--- src/rtl/divider_pkg.sv ---
// Shared FSM encoding for the sequential signed divider.
package divider_pkg;
  localparam int STATE_W = 2;

  typedef enum logic [STATE_W-1:0] {
    IDLE = 2'd0,
    CALC = 2'd1,
    FIX  = 2'd2,
    DONE = 2'd3
  } state_t;
endpackage

--- src/rtl/divider_div_step.sv ---
// One restoring-division step: shift in a dividend bit, trial-subtract the divisor.
module div_step #(
  parameter int N = 5
) (
  input  logic [N-1:0] rem_in,
  input  logic         bit_in,
  input  logic [N-1:0] divisor,
  output logic [N-1:0] rem_out,
  output logic         q_bit
);
  logic [N:0] shifted;
  logic [N:0] diff;

  always_comb begin
    shifted = {rem_in, bit_in};
    diff    = shifted - {1'b0, divisor};
    // A clear top bit means the trial subtraction did not borrow.
    q_bit   = ~diff[N];
    rem_out = q_bit ? diff[N-1:0] : shifted[N-1:0];
  end
endmodule

--- src/rtl/divider.sv ---
// Multi-cycle signed divider: magnitudes divided by restoring steps, signs fixed afterwards.
module divider
  import divider_pkg::*;
#(
  parameter int N = 5
) (
  input  logic         clk,
  input  logic         rst_n,
  input  logic         start,
  input  logic [N-1:0] dividend,
  input  logic [N-1:0] divisor,
  output logic         busy,
  output logic         done,
  output logic [N-1:0] quotient,
  output logic [N-1:0] remainder,
  output logic         div_by_zero,
  output logic         overflow
);
  localparam int CNT_W = $clog2(N + 1);
  localparam logic [CNT_W-1:0] LAST_ITER = CNT_W'(N - 1);
  localparam logic [N-1:0] MIN_VAL = {1'b1, {(N-1){1'b0}}};

  function automatic logic [N-1:0] neg(input logic [N-1:0] x);
    return ~x + 1'b1;
  endfunction

  function automatic logic [N-1:0] mag(input logic [N-1:0] x);
    return x[N-1] ? neg(x) : x;
  endfunction

  state_t           state_q, state_d;
  logic [CNT_W-1:0] cnt_q, cnt_d;
  logic [N-1:0]     a_q, a_d;
  logic             a_neg_q, a_neg_d;
  logic             b_neg_q, b_neg_d;
  logic [N-1:0]     bmag_q, bmag_d;
  logic [N-1:0]     rem_q, rem_d;
  logic [N-1:0]     aq_q, aq_d;
  logic             dbz_pend_q, dbz_pend_d;
  logic             ovf_pend_q, ovf_pend_d;
  logic [N-1:0]     quotient_q, quotient_d;
  logic [N-1:0]     remainder_q, remainder_d;
  logic             dbz_q, dbz_d;
  logic             ovf_q, ovf_d;
  logic             busy_q, busy_d;
  logic             done_q, done_d;

  logic [N-1:0]     step_rem;
  logic             step_q;

  div_step #(.N(N)) u_step (
    .rem_in  (rem_q),
    .bit_in  (aq_q[N-1]),
    .divisor (bmag_q),
    .rem_out (step_rem),
    .q_bit   (step_q)
  );

  always_comb begin
    state_d     = state_q;
    cnt_d       = cnt_q;
    a_d         = a_q;
    a_neg_d     = a_neg_q;
    b_neg_d     = b_neg_q;
    bmag_d      = bmag_q;
    rem_d       = rem_q;
    aq_d        = aq_q;
    dbz_pend_d  = dbz_pend_q;
    ovf_pend_d  = ovf_pend_q;
    quotient_d  = quotient_q;
    remainder_d = remainder_q;
    dbz_d       = dbz_q;
    ovf_d       = ovf_q;
    busy_d      = busy_q;
    done_d      = done_q;

    unique case (state_q)
      IDLE: begin
        if (start) begin
          a_d        = dividend;
          a_neg_d    = dividend[N-1];
          b_neg_d    = divisor[N-1];
          bmag_d     = mag(divisor);
          aq_d       = mag(dividend);
          rem_d      = '0;
          cnt_d      = '0;
          dbz_pend_d = (divisor == '0);
          ovf_pend_d = (dividend == MIN_VAL) && (divisor == '1);
          busy_d     = 1'b1;
          state_d    = (divisor == '0) ? FIX : CALC;
        end
      end
      CALC: begin
        // Quotient bits shift into the low end as dividend bits leave the top.
        rem_d = step_rem;
        aq_d  = {aq_q[N-2:0], step_q};
        cnt_d = cnt_q + CNT_W'(1);
        if (cnt_q == LAST_ITER) begin
          cnt_d   = '0;
          state_d = FIX;
        end
      end
      FIX: begin
        if (dbz_pend_q) begin
          quotient_d  = '1;
          remainder_d = a_q;
        end else begin
          quotient_d  = (a_neg_q ^ b_neg_q) ? neg(aq_q) : aq_q;
          remainder_d = a_neg_q ? neg(rem_q) : rem_q;
        end
        dbz_d   = dbz_pend_q;
        ovf_d   = ovf_pend_q;
        done_d  = 1'b1;
        state_d = DONE;
      end
      DONE: begin
        done_d  = 1'b0;
        busy_d  = 1'b0;
        state_d = IDLE;
      end
      default: state_d = IDLE;
    endcase
  end

  always_ff @(posedge clk or negedge rst_n) begin
    if (!rst_n) begin
      state_q     <= IDLE;
      cnt_q       <= '0;
      a_q         <= '0;
      a_neg_q     <= 1'b0;
      b_neg_q     <= 1'b0;
      bmag_q      <= '0;
      rem_q       <= '0;
      aq_q        <= '0;
      dbz_pend_q  <= 1'b0;
      ovf_pend_q  <= 1'b0;
      quotient_q  <= '0;
      remainder_q <= '0;
      dbz_q       <= 1'b0;
      ovf_q       <= 1'b0;
      busy_q      <= 1'b0;
      done_q      <= 1'b0;
    end else begin
      state_q     <= state_d;
      cnt_q       <= cnt_d;
      a_q         <= a_d;
      a_neg_q     <= a_neg_d;
      b_neg_q     <= b_neg_d;
      bmag_q      <= bmag_d;
      rem_q       <= rem_d;
      aq_q        <= aq_d;
      dbz_pend_q  <= dbz_pend_d;
      ovf_pend_q  <= ovf_pend_d;
      quotient_q  <= quotient_d;
      remainder_q <= remainder_d;
      dbz_q       <= dbz_d;
      ovf_q       <= ovf_d;
      busy_q      <= busy_d;
      done_q      <= done_d;
    end
  end

  assign busy        = busy_q;
  assign done        = done_q;
  assign quotient    = quotient_q;
  assign remainder   = remainder_q;
  assign div_by_zero = dbz_q;
  assign overflow    = ovf_q;
endmodule

--- config.mk ---
export PLATFORM = ihp-sg13g2
export DESIGN_NAME = divider
export DESIGN_NICKNAME = d
export VERILOG_FILES = /design/src/rtl/divider_pkg.sv /design/src/rtl/divider_div_step.sv /design/src/rtl/divider.sv
export SDC_FILE = /design/constraint.sdc
export NUM_CORES = 1
export LEC_CHECK = 0
export BUFFER_PORTS_ARGS = -buffer_cell sg13g2_buf_2
export CAP_MARGIN = 40
export CORE_MARGIN = 18
export CORE_UTILIZATION = 40
export CTS_BUF_LIST = sg13g2_buf_4 sg13g2_buf_8 sg13g2_buf_16
export DETAILED_ROUTE_END_ITERATION = 7
export GPL_ROUTABILITY_DRIVEN = 0
export GPL_TIMING_DRIVEN = 1
export REMOVE_ABC_BUFFERS = 1
export SYNTH_ARGS = -nofsm -noshare
export SYNTH_HDL_FRONTEND = slang
export SYNTH_SLANG_ARGS = --single-unit
--- constraint.sdc ---
create_clock -name clk -period 2.6 [get_ports clk]
set_input_delay 0.13 -clock clk [delete_from_list [all_inputs] [get_ports clk]]
set_output_delay 0.13 -clock clk [all_outputs]
set_load 0.02 [all_outputs]
== After elaboration in Yosys (flattened, before gate mapping) ==
Index checks and enable logic that the tools add are counted.

* Bits in registers: 43
* Bits in latches: 0
* Memory bits (writable): 0
* Memory bits (read-only): 0
* Output and inout bits: 14
* Logic and storage cells: 67
* Memories kept: 0

* Add/subtract/negate cells: 6
* Multipliers: 0
* Divide/modulo/power cells: 0
* $lt $le $gt $ge: 0
* Equal/unequal tests: 8
* Shifts and indexed selects: 0
* Multiplexer cells: 21
* Bitwise logic cells: 6
* Reduce and logical (&&, ||, !) cells: 10

{| class="wikitable"
|+ Operator list
! operator !! count
|-
| 5-bit two-way mux || 9
|-
| 5-bit by 1-bit adder with 5-bit output (second input constant) || 4
|-
| 5-bit NOT || 4
|-
| 5-bit case mux with 2 select lines || 2
|-
| 5-bit equality test (second input constant) || 2
|-
| 2-bit case mux with 4 select lines || 1
|-
| 2-bit AND reduction || 4
|-
| 2-bit two-way mux || 3
|-
| 3-bit two-way mux || 2
|-
| 3-bit case mux with 2 select lines || 1
|-
| 2-bit nonzero test || 3
|-
| 6-bit by 5-bit subtractor with 6-bit output || 1
|-
| 5-bit zero test || 1
|-
| 2-bit equality test (second input constant) || 2
|-
| 2-bit inequality test (second input constant) || 2
|-
| 1-bit case mux with 2 select lines || 2
|-
| 3-bit by 1-bit adder with 3-bit output (second input constant) || 1
|-
| 3-bit equality test (second input constant) || 1
|-
| 2-bit by 1-bit equality test with 1-bit output (second input constant) || 1
|-
| 2-bit zero test || 1
|-
| 1-bit logical AND || 1
|-
| 1-bit two-way mux || 1
|-
| 1-bit NOT || 1
|-
| 1-bit bitwise XOR || 1
|}

== Depth between registers and ports, before layout ==
Gate-level depths: netlist (run 1).

* Depth after elaboration: 5
* Gate-level depth with buffers: 9
* Gate-level depth less buffers: 7

== By module ==
From an unflattened synthesis (run 1), not the netlist that was laid out.

* Cell total of the unflattened synthesis: 295
* Area total of the unflattened synthesis: 4,628.0 um2

{| class="wikitable"
|+ Modules (own cells, without submodules)
! module !! times used !! cells an instance !! area each (um2) !! sequential area each (um2)
|-
| divider || 1 || 202 || 3,691.9 || 2,057.5
|-
| div_step || 1 || 93 || 936.2 || 0.0
|}

== Worst setup path after synthesis (run 1) ==
No wires, ideal clock.

* Path kind: register to register
* From: register aq_q[4]
* To: register rem_q[2]
* Library setup time: 0.122 ns
* Data arrival time: 1.099 ns
* Required time: 2.478 ns
* Path slack: 1.379 ns
* Cell stages (with the launch flop): 9
* Path buffers: 1
* Clock period less this slack: 1.221 ns
* Path through: dfrbpq_1 nand3b_1 and2_1 a22oi_1 a21o_1 nand4_1 buf_4 or4_1 nand4_1

* Cells in the longest elaborated chain, start to end: 3

{| class="wikitable"
|+ Ends and longest elaborated chain
! element !! RTL line !! source
|-
| start: declaration || divider.sv:38 || <nowiki>logic [N-1:0] aq_q, aq_d;</nowiki>
|-
| start signal: assignment || divider.sv:151 || <nowiki>aq_q <= aq_d;</nowiki>
|-
| 6-bit by 5-bit subtractor with 6-bit output || divider_div_step.sv:16 || <nowiki>diff = shifted - {1'b0, divisor};</nowiki>
|-
| 5-bit two-way mux || divider_div_step.sv:19 || <nowiki>rem_out = q_bit ? diff[N-1:0] : shifted[N-1:0];</nowiki>
|-
| 5-bit case mux with 2 select lines || divider.sv:77 || <nowiki>unique case (state_q)</nowiki>
|-
| end signal: assignment || divider.sv:150 || <nowiki>rem_q <= rem_d;</nowiki>
|-
| end: declaration || divider.sv:37 || <nowiki>logic [N-1:0] rem_q, rem_d;</nowiki>
|}

No other way between the ends.
A chain may end at the register's enable or synchronous reset.

== Worst setup path after layout (run 1) ==
* From: register aq_q[4]
* To: register rem_q[3]

The elaborated chain is that of the path after synthesis.

==> flow_summary.json, run 1 <==
{
  "status": "completed",
  "leakagePower_uw": 0.356,
  "htree_levels": 3,
  "crit_buf_inv": 1,
  "cts.reportedPaths.clkPinSlew_ns": 0.05,
  "start_kind": "register",
  "global_route.peak_usage_layer": "Metal2",
  "numClockSinks": 42,
  "nets": 323,
  "first_global_vias": 1972,
  "drt_iter0_drc": 145,
  "metal4_usage_pct": 0,
  "core_um2": 10000,
  "post-route-period-util_pct": 56.1,
  "end_kind": "register",
  "setup_viol": 0,
  "area_growth_pct": 9.98,
  "final_util_pct": 46.4,
  "drcViolationCount": 0,
  "synth_commonest_cells": "42 x dfrbpq_1, 24 x o21ai_1, 23 x nor2_1",
  "p_int_uw": 1850,
  "clkPwrFrac_pct": 10.3,
  "ios": 27,
  "drive_gt1_share_pct": 11.8,
  "r2r-start": "aq_q[4]",
  "crit_top_cell": "nand4_1",
  "ys_warn_count": 1,
  "drt_pre_antenna_iters": 4,
  "fillers": 611,
  "dieArea_um2": 19300,
  "seq_area_um2": 2060,
  "worst_slew_pin_slew_ns": 0.423,
  "synth.area.top_cells": "dfrbpq_1 49%, mux2_1 5.1%, o21ai_1 5.1%",
  "grt_pass1_wl_um": 11600,
  "ctsHoldBuffers": 0,
  "die_w_um": 139,
  "fanout_violations": 0,
  "metal2_usage_pct": 12.5,
  "postSynthAreaPerCell_um2": 16.0,
  "crit_type": "register to register",
  "critPathMaxStageDelay_ns": 0.25,
  "track_usage_pct": 5.31,
  "slew_violations": 0,
  "cts_tree": "built",
  "ant_nets": 0,
  "synth.distinct_cells": 27,
  "cp.required_ns": 2.71,
  "setup_tns_ns": 0,
  "rsz0062_at_grt": "no",
  "power_density_nw_per_um2": 584,
  "dp_hpwl_um": 5660,
  "antenna_cells": 0,
  "ys.flop_type": "dfrbpq_1",
  "cts_resized": 0,
  "r2r_slack_ns": 1.14,
  "synthCells": 265,
  "power_frac_comb_pct": 37.0,
  "postCtsSetupRepairBufs": 0,
  "fmax_ghz": 0.686,
  "yosysMostFrequentCell": "dfrbpq_1",
  "gr-total-overflow": 0,
  "seqPwrFrac_pct": 52.7,
  "clock-skew-final_ns": 0.00480,
  "crit_fanout": 8,
  "peakVddDrop_mv": 5.41,
  "max-slew-margin-rel_pct": 83.1,
  "fin_crit_ns": 1.46,
  "use_metal3_pct": 9.11,
  "antenna_found_initial": 0,
  "startpoint": "aq_q[4]",
  "final_cells": 314,
  "finalHoldViolCount": 0,
  "wl_per_cell_um": 22.7,
  "cts_root_buf": "buf_4",
  "crit_slowest_cell": "dfrbpq_1",
  "min_from": "divisor[0]",
  "critPathArrivalTime_ns": 1.57,
  "grt_start_max_net_pins": 9,
  "multi_input_area_um2": 1940,
  "hp-class": "primary input to register",
  "initial_core_util_pct": 42.2,
  "p_sw_uw": 868,
  "wl_um": 7120,
  "synthesis.area_um2": 4240,
  "yosysSeqAreaShare_pct": 48.6,
  "cpLargestDelayFamily": "simple AND/OR/NAND/NOR gates",
  "fp.dieH_um": 139,
  "synth_top_area_share_pct": 48.6,
  "cts_buffers": 9,
  "rows": 26,
  "tap_cells": 0,
  "io_buffers": 26,
  "insertion_delay_ns": 0.23,
  "ys_seq_elements": 42,
  "swShare_pct": 31.9,
  "dp.cells": 299,
  "yosys.area.top_type": "dfrbpq_1",
  "vias": 1919,
  "drv_cap": 0,
  "path_cells": "nand3b_1 -> and2_1 -> a22oi_1 -> a21o_1 -> nand4_1 -> buf_1 -> or4_1 -> nand4_1",
  "vias_per_cell": 6.11,
  "cts_max_path_buffers": 2
}
==> area by class of cell <==
type / instances / share of cell area, %
inverter: 21 / 2.45
multi-input combinational: 189 / 41.5
clock buffer: 9 / 2.80
timing repair buffer: 47 / 8.33
sequential: 42 / 44.2
clock inverter: 6 / 0.701
==> stage by stage <==
| step | instance area, µm² | power, µW | setup slack (ns) | hold WS (ns) |
|---|---|---|---|---|
| 2_1_floorplan | 4110 | 2140 | 1.19 | 0.227 |
| 3_3_place_gp | 4500 | 2420 | 1.22 | 0.273 |
| 3_5_place_dp | 4500 | 2450 | 1.17 | 0.277 |
| 4_1_cts | 4660 | 2740 | 1.15 | 0.101 |
| 5_1_grt | 4660 | 2920 | 1.02 | 0.0898 |
| 6_report | 4660 | 2720 | 1.14 | 0.114 |
==> worst register-to-register path, delay by kind of cell, from the launching register on <==
family,cells,stage delay (ns)
and+or+nand+nor,5,0.63
AOI/OAI and AO/OA,2,0.29
buffers and inverters,1,0.17
DFF,1,0.25
==> per-layer routing <==
layer	share of wire (%)	vias up	wire, µm
Metal4	1.8	0	128
Metal1	-	1041	-
Metal5	0	-	0
Metal2	50	853	3550
Metal3	48	25	3440
==> final timing paths <==
| check | end | cells after the start |
|---|---|---|
| worst min-delay path | bmag_q[0] | 2 |
| worst max-delay path | rem_q[3] | 8 |
| worst max register to register | rem_q[3] | 8 |
| worst min register to register | remainder[3] | 2 |
| max in group asynchronous | b_neg_q | 3 |
| min in group asynchronous | quotient[3] | 2 |
==> cell usage in the layout (no fill, tap or decap) <==
cell type and n:
nand2_1 21, a221oi_1 4, o21ai_1 24, nor2_1 23, xnor2_1 11, inv_1 27, nand4_1 4, nor2b_2 1
dfrbpq_1 42, a21oi_1 16, nor2b_1 7, buf_4 9, buf_1 21, or4_1 3, nand3b_1 1, and2_1 5
or2_1 2, mux2_1 12, nand3_1 16, nor3_1 9, buf_2 26, xor2_1 7, a22oi_1 14, nand2b_1 4
a21o_1 4, nand2_2 1
==> cells by family after synthesis <==
| logic type | share of synthesized area, % |
|---|---|
| muxes | 5.14 |
| buffers and inverters | 5.74 |
| AOI/OAI and AO/OA | 14.7 |
| and+or+nand+nor | 19.7 |
| DFF | 48.6 |
| xor gates and xnor gates | 6.17 |
==> registers in the layout (all words and copies together) (netlist names), 2 cells and up <==
name / cells
quotient: 5
state_q: 2
aq_q: 5
rem_q: 5
bmag_q: 5
cnt_q: 3
remainder: 5
a_q: 5
==> power groups by stage <==
| stage | combinational [µW] | clock [µW] | sequential (µW) |
|---|---|---|---|
| after CTS | 1010 | 293 | 1440 |
| after floorplan | 657 | 0 | 1480 |
| after global routing | 1140 | 319 | 1460 |
| final | 1010 | 281 | 1430 |
| after detailed placement | 1010 | 0 | 1450 |
| after global placement | 985 | 0 | 1440 |
Power figures use the tool's default switching activity.
==> inputs of run 2 (changes only) <==
- clock period: 2.6 -> 1.3 ns (I/O delays scaled with it)
==> run 2 against run 1 <==
Against the previous run: core utilization up 1.6 points; cell area up 3.5%; clock power up 100%; non-clock buffer count up 16; cell count up 5.1%; via count up 1.8%; combinational power up 130%.
==> flow_summary.json, run 2 (synthesis results as in run 1) <==
{
  "status": "completed",
  "timing.rr.end": "rem_q[3]",
  "post-route-period-util_pct": 95.0,
  "vias": 1953,
  "initial_core_util_pct": 42.2,
  "dieArea_um2": 19300,
  "drt_iter0_drc": 102,
  "clock-skew-final_ns": 0.00516,
  "drv_cap": 0,
  "critPathArrivalTime_ns": 1.34,
  "drt_pre_antenna_iters": 4,
  "rows": 26,
  "vias_per_cell": 5.92,
  "drt-metal2-wl_um": 3810,
  "ctsHoldBuffers": 0,
  "endpoint": "rem_q[3]",
  "ant_nets": 0,
  "crit_type": "register to register",
  "antenna_cells": 0,
  "setup_viol": 0,
  "dp_hpwl_um": 5780,
  "cp.required_ns": 1.41,
  "htree_levels": 3,
  "crit_buf_inv": 2,
  "nets": 339,
  "hold_ws_ns": 0.0416,
  "cts_root_buf": "buf_4",
  "wl_metal3_um": 3460,
  "finalWorstSetupSlack_ns": 0.0646,
  "insertion_delay_ns": 0.23,
  "drcViolationCount": 0,
  "cts.reportedPaths.clkPinSlew_ns": 0.05,
  "most-common-layout-cells": "39 x dfrbpq_1, 32 x buf_2, 29 x buf_1",
  "cts_max_path_buffers": 2,
  "cts_buffers": 9,
  "fmax_ghz": 0.809,
  "wl_um": 7410,
  "dpl_cell_area_um2": 4600,
  "path_cells": "nor2b_2 -> o21ai_1 -> a22oi_1 -> buf_2 -> o21ai_1 -> nand4_1 -> buf_2 -> or4_1 -> nand4_1",
  "fillers": 614,
  "antenna_found_initial": 0,
  "worst_slew_pin_slew_ns": 0.235,
  "cpLargestDelayFamily": "simple AND/OR/NAND/NOR gates",
  "gr-total-overflow": 0,
  "hp-class": "primary input to register",
  "finalHoldViolCount": 0,
  "max-slew-margin-rel_pct": 90.6,
  "grt_pass1_wl_um": 12000,
  "hold_depth": 3,
  "crit_slowest_cell": "dfrbpq_2",
  "r2r_slack_ns": 0.06,
  "end_kind": "register",
  "final_cells": 330,
  "r2r-start": "bmag_q[0]",
  "first_global_vias": 1944,
  "crit_fanout": 6,
  "final_design_area_no_fill_um2": 4820,
  "dp.cells": 310,
  "critPathMaxStageDelay_ns": 0.20,
  "track_usage_pct": 5.48,
  "io_buffers": 26,
  "drive_gt1_share_pct": 14.5,
  "place_ws_ns": 0.0141,
  "die_w_um": 139,
  "peakVddDrop_mv": 7.63,
  "power_density_nw_per_um2": 1180,
  "slew_violations": 0,
  "startpoint": "bmag_q[0]",
  "tap_cells": 0,
  "start_kind": "register",
  "grt_start_max_net_pins": 9,
  "numClockSinks": 42,
  "cts_tree": "built",
  "wl_per_cell_um": 22.4,
  "seq_area_um2": 2060,
  "multi_input_area_um2": 1940,
  "fanout_violations": 0,
  "fin_crit_ns": 1.24,
  "area_growth_pct": 13.9,
  "leakagePower_uw": 0.345,
  "cp_num_cells": 9,
  "core_um2": 10000,
  "reg2reg_depth": 9,
  "fp.dieH_um": 139,
  "final_common_cell": "dfrbpq_1",
  "ios": 27,
  "route.metal4.wl_um": 138
}
run 2: cell types whose count changed in the layout (fill, tap and decap cells not counted):
cell / before / now
buf_2: 26 / 32
buf_8: 0 / 2
dfrbpq_1: 42 / 39
buf_1: 21 / 29
dfrbpq_2: 0 / 3
run 2: through the flow:
stage	setup TNS [ns]	util (%)	power, µW
2_1_floorplan	-1.18	-	4270
5_1_grt	-0.0263	48.0	6090
6_report	0	48.0	5710
4_1_cts	0	47.5	5610
3_3_place_gp	0	45.8	4970
3_5_place_dp	0	45.8	5030
run 2: area by class of cell:
cell class                 count  share of cell area, %
timing repair buffer          63                   11.4
multi-input combinational    189                   40.1
inverter                      21                   2.37
clock inverter                 6                  0.677
clock buffer                   9                   2.71
sequential                    42                   42.8
run 2: report_power, final:
| group | internal, µW | total [µW] | switching [µW] |
|---|---|---|---|
| combinational | 1060 | 2290 | 1220 |
| sequential | 2560 | 2850 | 294 |
| clock | 268 | 566 | 298 |
| total | 3890 | 5710 | 1820 |
run 2: worst min path at each step:
stage | start | end | slack [ns]
detailed placement | remainder[0] | remainder[0] | 0.28
CTS | divisor[0] | bmag_q[0] | 0.03
global placement | remainder[3] | remainder[3] | 0.28
global route | divisor[0] | bmag_q[0] | 0.03
floorplan | rst_n | a_q[0] | 0.16
finish | divisor[4] | bmag_q[4] | 0.04
run 2: worst register-to-register path, stage by stage, from the launching register on:
cell,delay (ns)
dfrbpq_2,0.20
nor2b_2,0.09
o21ai_1,0.12
a22oi_1,0.10
buf_2,0.10
o21ai_1,0.04
nand4_1,0.09
buf_2,0.13
or4_1,0.19
nand4_1,0.04
run 2: per-layer routing:
metal	GRT usage, %	vias up	share of wire (%)
Metal1	-	1077	-
Metal2	13.7	852	51
Metal3	8.80	24	47
Metal4	0	0	1.9
Metal5	0	-	0
run 2: repair_timing:
action | 4_1_cts | 5_1_grt
setup buffers | 1 | 4
pin swaps | 0 | 3
resized for setup | 0 | 6
setup endpoints to repair | 1 | 6
==> inputs of run 3 (changes only) <==
--- a/config.mk
+++ b/config.mk
@@ -10,5 +10,4 @@
 export CORE_MARGIN = 18
 export CORE_UTILIZATION = 40
-export CTS_BUF_LIST = sg13g2_buf_4 sg13g2_buf_8 sg13g2_buf_16
 export DETAILED_ROUTE_END_ITERATION = 7
 export GPL_ROUTABILITY_DRIVEN = 0
==> constraint.sdc (replaced) <==
create_clock -name clk -period 1.3 [get_ports clk]
set_input_delay 0.26 -clock clk [delete_from_list [all_inputs] [get_ports clk]]
set_output_delay 0.26 -clock clk [all_outputs]
set_load 0.02 [all_outputs]
==> run 3 against run 2 <==
Against the previous run: via count up 2.2%; largest power group unchanged; highest routed layer unchanged; critical endpoint is now rem_q[0]; critical path depth up 1; power decreased by 0.63%.
==> flow_summary.json, run 3 (synthesis results as in run 1) <==
{
  "status": "completed",
  "cts_root_buf": "buf_4",
  "drcViolationCount": 0,
  "track_usage_pct": 5.62,
  "tap_cells": 0,
  "cts_max_path_buffers": 2,
  "area_growth_pct": 14.2,
  "final_common_cell": "dfrbpq_1",
  "dpl_cell_area_um2": 4620,
  "most-common-layout-cells": "38 x dfrbpq_1, 32 x buf_1, 31 x buf_2",
  "rsz0062_at_grt": "yes",
  "reg2reg_depth": 10,
  "wl_per_cell_um": 22.6,
  "htree_levels": 3,
  "end_kind": "register",
  "crit_type": "register to register",
  "worst_slew_pin_slew_ns": 0.355,
  "setup_tns_ns": 0,
  "start_kind": "register",
  "cpLargestDelayFamily": "simple AND/OR/NAND/NOR gates",
  "fp.dieH_um": 139,
  "finalHoldViolCount": 0,
  "ctsHoldBuffers": 0,
  "critPathMaxStageDelay_ns": 0.19,
  "route.metal4.wl_um": 282,
  "peakVddDrop_mv": 7.69,
  "gr-total-overflow": 0,
  "grt_pass1_wl_um": 12200,
  "grt_start_max_net_pins": 9,
  "cp.required_ns": 1.41,
  "clock-skew-final_ns": 0.00389,
  "crit_top_cell": "buf_2",
  "drv_cap": 0,
  "drt-metal2-wl_um": 3710,
  "die_w_um": 139,
  "wl_um": 7510,
  "power.total_uw": 5670,
  "vias": 1996,
  "whs_endpoint": "bmag_q[0]",
  "cts.reportedPaths.clkPinSlew_ns": 0.05,
  "initial_core_util_pct": 42.2,
  "power_frac_comb_pct": 39.5,
  "place_ws_ns": 0.0205,
  "hp-class": "primary input to register",
  "min_from": "divisor[0]",
  "core_um2": 10000,
  "drt_pre_antenna_iters": 4,
  "first_global_vias": 2039,
  "crit_fanout": 6,
  "ios": 27,
  "nets": 341,
  "clkPwrFrac_pct": 10.2,
  "p_sw_uw": 1820,
  "dieArea_um2": 19300,
  "fillers": 612,
  "drt_iter0_drc": 128,
  "hold_depth": 2,
  "antenna_found_initial": 0,
  "timing.rr.end": "rem_q[0]",
  "rows": 26,
  "fanout_violations": 0,
  "max-slew-margin-rel_pct": 85.8,
  "p_int_uw": 3850,
  "fmax_ghz": 0.781,
  "path_cells": "nor2b_2 -> o21ai_1 -> a22oi_1 -> buf_2 -> o21ai_1 -> nand4_1 -> buf_2 -> buf_2 -> or2_1 -> nand3_1",
  "finalWorstSetupSlack_ns": 0.0195,
  "wl_metal3_um": 3520,
  "setup_viol": 0,
  "drive_gt1_share_pct": 14.5,
  "critPathArrivalTime_ns": 1.39,
  "r2r_slack_ns": 0.02,
  "seqPwrFrac_pct": 50.3,
  "cts_tree": "built",
  "antenna_cells": 0,
  "post-route-period-util_pct": 98.5,
  "crit_buf_inv": 3,
  "vias_per_cell": 6.01,
  "swShare_pct": 32.2,
  "leakagePower_uw": 0.346,
  "dp_hpwl_um": 5830,
  "numClockSinks": 42,
  "fin_crit_ns": 1.28,
  "io_buffers": 26,
  "slew_violations": 0,
  "final_design_area_no_fill_um2": 4840,
  "r2r-start": "bmag_q[0]",
  "ant_nets": 0,
  "cts_buffers": 9,
  "crit_slowest_cell": "dfrbpq_2",
  "power_density_nw_per_um2": 1170,
  "hold_ws_ns": 0.241,
  "insertion_delay_ns": 0.23
}
-- run 3: cell count changes in the layout (fill, tap and decap cells not counted) --
cell | previous run | this run
buf_1 | 29 | 32
buf_2 | 32 | 31
dfrbpq_1 | 39 | 38
dfrbpq_2 | 3 | 4
-- run 3: final cells by class --
type / instances / area [µm²] / share of cell area [%]
sequential: 42 / 2060 / 42.7
multi-input combinational: 189 / 1940 / 40.0
timing repair buffer: 65 / 561 / 11.6
clock buffer: 9 / 131 / 2.70
inverter: 21 / 114 / 2.36
clock inverter: 6 / 32.7 / 0.675
-- run 3: repair_timing --
item | 4_1_cts | 5_1_grt
gates resized for setup | 0 | 6
setup buffers | 0 | 6
setup endpoints to repair | 0 | 6
-- run 3: worst max-delay path by stage --
| stage | from | slack [ns] | cells past startpoint | endpoint |
|---|---|---|---|---|
| after floorplan | start | -0.16 | 3 | a_q[0] |
| after global placement | bmag_q[1] | 0.09 | 10 | rem_q[0] |
| after detailed placement | bmag_q[1] | 0.02 | 10 | rem_q[0] |
| after CTS | bmag_q[1] | 0.002 | 10 | rem_q[0] |
| after global routing | bmag_q[0] | -0.03 | 10 | rem_q[0] |
| final | bmag_q[0] | 0.02 | 10 | rem_q[0] |
-- run 3: metal layers --
metal,GRT usage [%],share of wire (%),vias to the layer above
Metal1,-,-,1078
Metal2,13.8,49,888
Metal3,8.93,47,30
Metal4,0.363,3.8,0
Metal5,0,0,-
-- run 3: metrics by stage --
step / utilization [%] / std cells
after global placement: 46.0 / 311
after detailed placement: 46.0 / 311
after floorplan: - / 252
after global routing: 48.2 / 332
after CTS: 47.6 / 326
final: 48.2 / 332
-- run 3: power groups by stage --
stage	clock network (µW)	registers, µW	logic, µW
2_1_floorplan	0	2960	1310
3_3_place_gp	0	2860	2110
3_5_place_dp	0	2870	2160
4_1_cts	601	2850	2170
5_1_grt	657	2910	2490
6_report	579	2850	2240
-- run 3: worst reg2reg max path, stage by stage (launching register included) --
cell	delay, ns
dfrbpq_2	0.19
nor2b_2	0.09
o21ai_1	0.13
a22oi_1	0.11
buf_2	0.11
o21ai_1	0.04
nand4_1	0.11
buf_2	0.12
buf_2	0.10
or2_1	0.11
nand3_1	0.04
